File: src/rtl/ppg_pkg.sv
// Shared definitions for the PPG peak detector: FSM state encoding and the
// default values of the detector parameters.
package ppg_pkg;

  localparam int          WIDTH_DEF   = 10;
  localparam int          THRESH_DEF  = 0;
  localparam int unsigned HYST_DEF    = 8;
  localparam int          CNT_W_DEF   = 12;
  localparam int          REFRACT_DEF = 20;

  // Peak search FSM: wait for arming, track the rising edge, then rest
  typedef enum logic [1:0] {
    ST_IDLE    = 2'd0,
    ST_RISE    = 2'd1,
    ST_REFRACT = 2'd2
  } ppg_state_e;

endpackage

File: src/rtl/ppg_sat_counter.sv
// Saturating up-counter used to measure the inter-beat interval in accepted
// samples. Clear takes priority over increment; the count sticks at all-ones.
module ppg_sat_counter #(
  parameter int W = 12
) (
  input  logic         clk,
  input  logic         rst,
  input  logic         inc,
  input  logic         clr,
  output logic [W-1:0] cnt,
  output logic         saturate
);

  localparam logic [W-1:0] CNT_MAX = {W{1'b1}};

  // Count register: clear on confirm, otherwise bump on each accepted sample
  always_ff @(posedge clk) begin
    if (rst) begin
      cnt <= {W{1'b0}};
    end else if (clr) begin
      cnt <= {W{1'b0}};
    end else if (inc && !saturate) begin
      cnt <= cnt + W'(1'b1);
    end else begin
      cnt <= cnt;
    end
  end

  assign saturate = (cnt == CNT_MAX);

endmodule

File: src/rtl/ppg_peak_detector.sv
// PPG peak detector: arms when the decimated sample stream crosses THRESH,
// tracks the running maximum and confirms a beat once the signal has fallen
// HYST below it. Reports the peak amplitude and the inter-beat interval in
// accepted samples.
// Optional feature: define PPG_REFRACTORY_EN to add a refractory period of
// REFRACT accepted samples after each confirmed peak.
module ppg_peak_detector
  import ppg_pkg::*;
#(
  parameter int          Width   = WIDTH_DEF,
  parameter int          THRESH  = THRESH_DEF,
  parameter int unsigned HYST    = HYST_DEF,
  parameter int          CNT_W   = CNT_W_DEF,
  parameter int          REFRACT = REFRACT_DEF
) (
  input  logic                    clk,
  input  logic                    rst,
  input  logic                    en,
  input  logic                    valid_in,
  input  logic signed [Width-1:0] ppg_in,
  output logic                    beat_out,
  output logic signed [Width-1:0] peak_val,
  output logic [CNT_W-1:0]        ibi_out,
  output logic                    ibi_valid
);

  localparam logic signed [Width-1:0] THRESH_V = Width'(THRESH);
  localparam logic signed [Width:0]   HYST_V   = (Width+1)'(HYST);

  ppg_state_e              state_r;
  ppg_state_e              state_nxt_s;
  logic signed [Width-1:0] pk_r;
  logic signed [Width-1:0] pk_nxt_s;
  logic                    first_beat_r;
  logic                    accept_s;
  logic                    confirm_s;
  logic [CNT_W-1:0]        cnt_s;
  logic                    cnt_sat_s;
  // One extra bit so pk_r - HYST can never wrap around
  logic signed [Width:0]   in_ext_s;
  logic signed [Width:0]   drop_lvl_s;

`ifdef PPG_REFRACTORY_EN
  localparam int RF_W = (REFRACT > 1) ? $clog2(REFRACT) : 1;
  localparam logic [RF_W-1:0] REFR_LOAD = RF_W'(REFRACT - 1);

  logic [RF_W-1:0] refr_r;
  logic [RF_W-1:0] refr_nxt_s;
`else
  // Without the refractory state REFRACT has no effect; only its range is looked at
  if (REFRACT < 1) begin : g_refract_out_of_range
  end
`endif

  assign accept_s   = en & valid_in;
  assign in_ext_s   = {ppg_in[Width-1], ppg_in};
  assign drop_lvl_s = {pk_r[Width-1], pk_r} - HYST_V;

  // Next-state and peak tracking; everything moves only on accepted samples
  always_comb begin
    state_nxt_s = state_r;
    pk_nxt_s    = pk_r;
    confirm_s   = 1'b0;
`ifdef PPG_REFRACTORY_EN
    refr_nxt_s  = refr_r;
`endif
    if (accept_s) begin
      case (state_r)
        ST_IDLE: begin
          if (ppg_in > THRESH_V) begin
            state_nxt_s = ST_RISE;
            pk_nxt_s    = ppg_in;
          end else begin
            state_nxt_s = ST_IDLE;
          end
        end
        ST_RISE: begin
          if (ppg_in >= pk_r) begin
            pk_nxt_s = ppg_in;
          end else if (in_ext_s <= drop_lvl_s) begin
            confirm_s = 1'b1;
`ifdef PPG_REFRACTORY_EN
            state_nxt_s = ST_REFRACT;
            refr_nxt_s  = REFR_LOAD;
`else
            state_nxt_s = ST_IDLE;
`endif
          end else begin
            state_nxt_s = ST_RISE;
          end
        end
        ST_REFRACT: begin
`ifdef PPG_REFRACTORY_EN
          if (refr_r == {RF_W{1'b0}}) begin
            state_nxt_s = ST_IDLE;
          end else begin
            refr_nxt_s = refr_r - RF_W'(1'b1);
          end
`else
          state_nxt_s = ST_IDLE;
`endif
        end
        default: begin
          state_nxt_s = ST_IDLE;
        end
      endcase
    end else begin
      state_nxt_s = state_r;
    end
  end

  // State, running maximum and registered beat/IBI outputs
  always_ff @(posedge clk) begin
    if (rst) begin
      state_r      <= ST_IDLE;
      pk_r         <= {Width{1'b0}};
      first_beat_r <= 1'b1;
      beat_out     <= 1'b0;
      peak_val     <= {Width{1'b0}};
      ibi_out      <= {CNT_W{1'b0}};
      ibi_valid    <= 1'b0;
    end else begin
      state_r  <= state_nxt_s;
      pk_r     <= pk_nxt_s;
      beat_out <= confirm_s;
      if (confirm_s) begin
        peak_val <= pk_r;
        if (first_beat_r) begin
          // The first beat has no predecessor, so no interval to report
          first_beat_r <= 1'b0;
          ibi_valid    <= 1'b0;
        end else begin
          ibi_out   <= cnt_sat_s ? cnt_s : (cnt_s + CNT_W'(1'b1));
          ibi_valid <= 1'b1;
        end
      end else begin
        ibi_valid <= 1'b0;
      end
    end
  end

`ifdef PPG_REFRACTORY_EN
  // Refractory down-counter, loaded on confirm and stepped per accepted sample
  always_ff @(posedge clk) begin
    if (rst) begin
      refr_r <= {RF_W{1'b0}};
    end else begin
      refr_r <= refr_nxt_s;
    end
  end
`endif

  ppg_sat_counter #(
    .W(CNT_W)
  ) u_ibi_cnt (
    .clk      (clk),
    .rst      (rst),
    .inc      (accept_s),
    .clr      (confirm_s),
    .cnt      (cnt_s),
    .saturate (cnt_sat_s)
  );

endmodule

File: config.mk
export PLATFORM = ihp-sg13g2
export DESIGN_NAME = ppg_peak_detector
export DESIGN_NICKNAME = d
export VERILOG_FILES = /design/src/rtl/ppg_pkg.sv /design/src/rtl/ppg_sat_counter.sv /design/src/rtl/ppg_peak_detector.sv
export SDC_FILE = /design/constraint.sdc
export NUM_CORES = 1
export LEC_CHECK = 0
export ABC_AREA = 1
export BUFFER_PORTS_ARGS = -buffer_cell sg13g2_buf_2
export CAP_MARGIN = 20
export CORE_MARGIN = 30
export CORE_UTILIZATION = 32
export CTS_CLUSTER_DIAMETER = 200
export DETAILED_ROUTE_END_ITERATION = 7
export HOLD_SLACK_MARGIN = 0.03
export PLACE_DENSITY = 0.55
export SLEW_MARGIN = 30
export SYNTH_ARGS = -nofsm -noshare
export SYNTH_HDL_FRONTEND = slang
export SYNTH_HIERARCHICAL = 1
export SYNTH_SLANG_ARGS = --single-unit
File: constraint.sdc
create_clock -name clk -period 2.2 [get_ports clk]
set_input_delay 0.22 -clock clk [delete_from_list [all_inputs] [get_ports clk]]
set_output_delay 0.22 -clock clk [all_outputs]
set_load 0.01 [all_outputs]
==> flow_summary.yaml <==
status:
  outcome: "complete, no violations"
global_route:
  grt_first_pass_wirelength_mm: 15.9
  antenna_found_initial: 0
  overflow: 0
  track_usage_pct: 3.81
  grt_pass1_vias: 2614
  grt_max_degree: 9
finish:
  drive_gt1_share_pct: 20.6
  area_growth_pct: 12.2
  nFillCells: 1122
  final_area_um2: 6150
  final_core_util_pct: 36.6
  multi_input_area_um2: 2590
  final_cells: 491
  diodes: 0
  regArea_um2: 2350
  nets: 507
die:
  start_util_pct: 32.7
  row_count: 34
  dieArea_um2: 36400
  die_x_um: 191
  ios: 38
  core_um2: 16800
  die_y_um: 191
  taps: 0
worst_setup_path:
  cp.required_ns: 2.32
  critPathCaptureType: "register"
  start_kind: "register"
  worstPathMaxFanout: 6
  crit_arrival_ns: 1.97
  crit_type: "register to register"
placed_design:
  dpl.cell_count: 482
  dpl_cell_area_um2: 6020
  dp_hpwl_mm: 8.16
  portBuffers: 37
  globalplace.congestion: 0.509
cts:
  cts_setup_buffers: 0
  cts_resized: 0
  hold_buffers: 0
  clk_pin_slew_worst_paths_ns: 0.05
  cts-root-buf: "buf_4"
  cts.htree.levels: 3
  numClockSinks: 48
  clk_latency_ns: 0.24
  cts_tree: "done"
  cts_buffers: 9
  clockBufferDepth: 2
logic_synthesis:
  yosysWarnings: 4
  yosys_most_used_dff: "dfrbpq_1"
  yosys-top-cells-count: "nor2_1, nand2_1, dfrbpq_1"
  synth.most_common_cell: "nor2_1"
  netlist_instances: 396
  ys_seq_area_share_pct: 42.9
  ys_top_cells_by_area: "dfrbpq_1, nor2_1, nand2_1"
  synth_top_cell_by_area: "dfrbpq_1"
  synth-seq-cells: 48
  synth_top_cell_area_share_pct: 42.9
  synth_area_um2: 5480
  syn_avg_cell_area_um2: 13.8
  synth.distinct_cells: 30
timing:
  finalCritPeriodShare_pct: 84.1
  fmax_ghz: 0.540
  skew_ns: 0.00984
  final_max_slew_viol_count: 0
  hold_viol_final: 0
  setup_viol: 0
  tightest_slew_ns: 0.269
  drv_fanout: 0
  finalSetupTns_ns: 0
  fin_crit_ns: 1.85
  rsz0062_at_grt: "false"
  slew_headroom_pct: 89.3
detailed_routing:
  viasPerCell: 5.11
  route.metal4.wl_um: 155
  wirelength_mm: 9.91
  wirelength_metal2_mm: 5.89
  vias: 2510
  ant_nets: 0
  drt-initial-drc-count: 106
  dr.pass1.iters: 4
  wl_metal3_mm: 3.87
  wire_per_inst_um: 20.2
  drc: 0
power_and_ir_drop:
  powerDensity_nw_per_um2: 277
  power_w: 0.00170
  p_leak_nw: 678
  peakVddDrop_mv: 2.68
hold_path:
  hold_class: "input port to register"
flow_run:
  cap_violations: 0
-- flip-flops by register name (all words and copies together) (netlist names) --
signal and count:
state_r 1, beat_out 1, ibi_out 12, ibi_valid 1, peak_val 10, u_ibi_cnt/cnt 12
first_beat_r 1, pk_r 10
-- cell type report --
type / count / area share (%)
Timing Repair Buffer: 54 / 7.47
Sequential cell: 48 / 38.3
Clock buffer: 9 / 2.13
Inverter: 48 / 4.31
Tie cell: 48 / 5.67
Multi-Input combinational cell: 284 / 42.2
-- cell families after synthesis --
family | after synthesis | synth area share, %
AOI/OAI and AO/OA | 41 | 7.64
xor gates and xnor gates | 9 | 2.38
buffers and inverters | 62 | 9.50
DFF | 48 | 42.9
other | 2 | 0.265
and+or+nand+nor | 234 | 37.3
-- cells in the final DEF (no fill, tap or decap), types with 11 or more instances in the layout --
cell type | Yosys | routed
nor2_1 | 68 | 68
buf_2 | 0 | 37
nand3_1 | 24 | 24
nand2_1 | 60 | 60
a21oi_1 | 15 | 15
o21ai_1 | 12 | 12
nor2b_1 | 11 | 11
tiehi | 2 | 48
nand2_2 | 14 | 14
nor2_2 | 19 | 19
dfrbpq_1 | 48 | 48
buf_1 | 5 | 17
inv_1 | 46 | 46
-- metrics by stage --
step	hold slack [ns]	worst slack, ns
2_1_floorplan	0.273	0.490
6_report	0.154	0.349
4_1_cts	0.149	0.321
3_5_place_dp	0.300	0.344
5_1_grt	0.136	0.0825
3_3_place_gp	0.298	0.354
-- power by group --
group,switching [W],internal [W]
clock network,0.000199,0.000151
logic,0.0000895,0.0000520
registers,0.0000127,0.00120
-- worst max-delay path: stages, from the launching register on --
cell and delay [ns]:
dfrbpq_1 0.24, nand2_1 0.07, nor3_1 0.05, nand4_1 0.08, inv_1 0.06, nor2_2 0.08
nand2_2 0.08, nor2_2 0.09, nand2_2 0.09, nor2b_2 0.10, nand3_1 0.19, nor3_2 0.19
nand3_1 0.14, nand2b_1 0.06, nand2_1 0.05, nand4_1 0.05, nand2_1 0.06, nor2b_2 0.04
-- path summary, 6_finish.rpt --
check,startpoint,end,slack [ns],cells past startpoint
max,u_ibi_cnt/cnt[5]$_SDFFE_PP0P_,ibi_out[11]$_SDFFE_PP0P_,0.35,17
min reg2reg,u_ibi_cnt/cnt[2]$_SDFFE_PP0P_,u_ibi_cnt/cnt[2]$_SDFFE_PP0P_,0.31,2
max reg2reg,u_ibi_cnt/cnt[5]$_SDFFE_PP0P_,ibi_out[11]$_SDFFE_PP0P_,0.35,17
min,rst,state_r[0]$_SDFFE_PP0P_,0.15,2
-- per-layer routing --
| metal | track usage [%] | vias to the layer above | share of wire [%] |
|---|---|---|---|
| Metal1 | - | 1420 | - |
| Metal2 | 10.2 | 1056 | 59 |
| Metal5 | 0 | - | 0 |
| Metal3 | 5.56 | 34 | 39 |
| Metal4 | 0 | 0 | 1.6 |
Power figures use the tool's default switching activity.
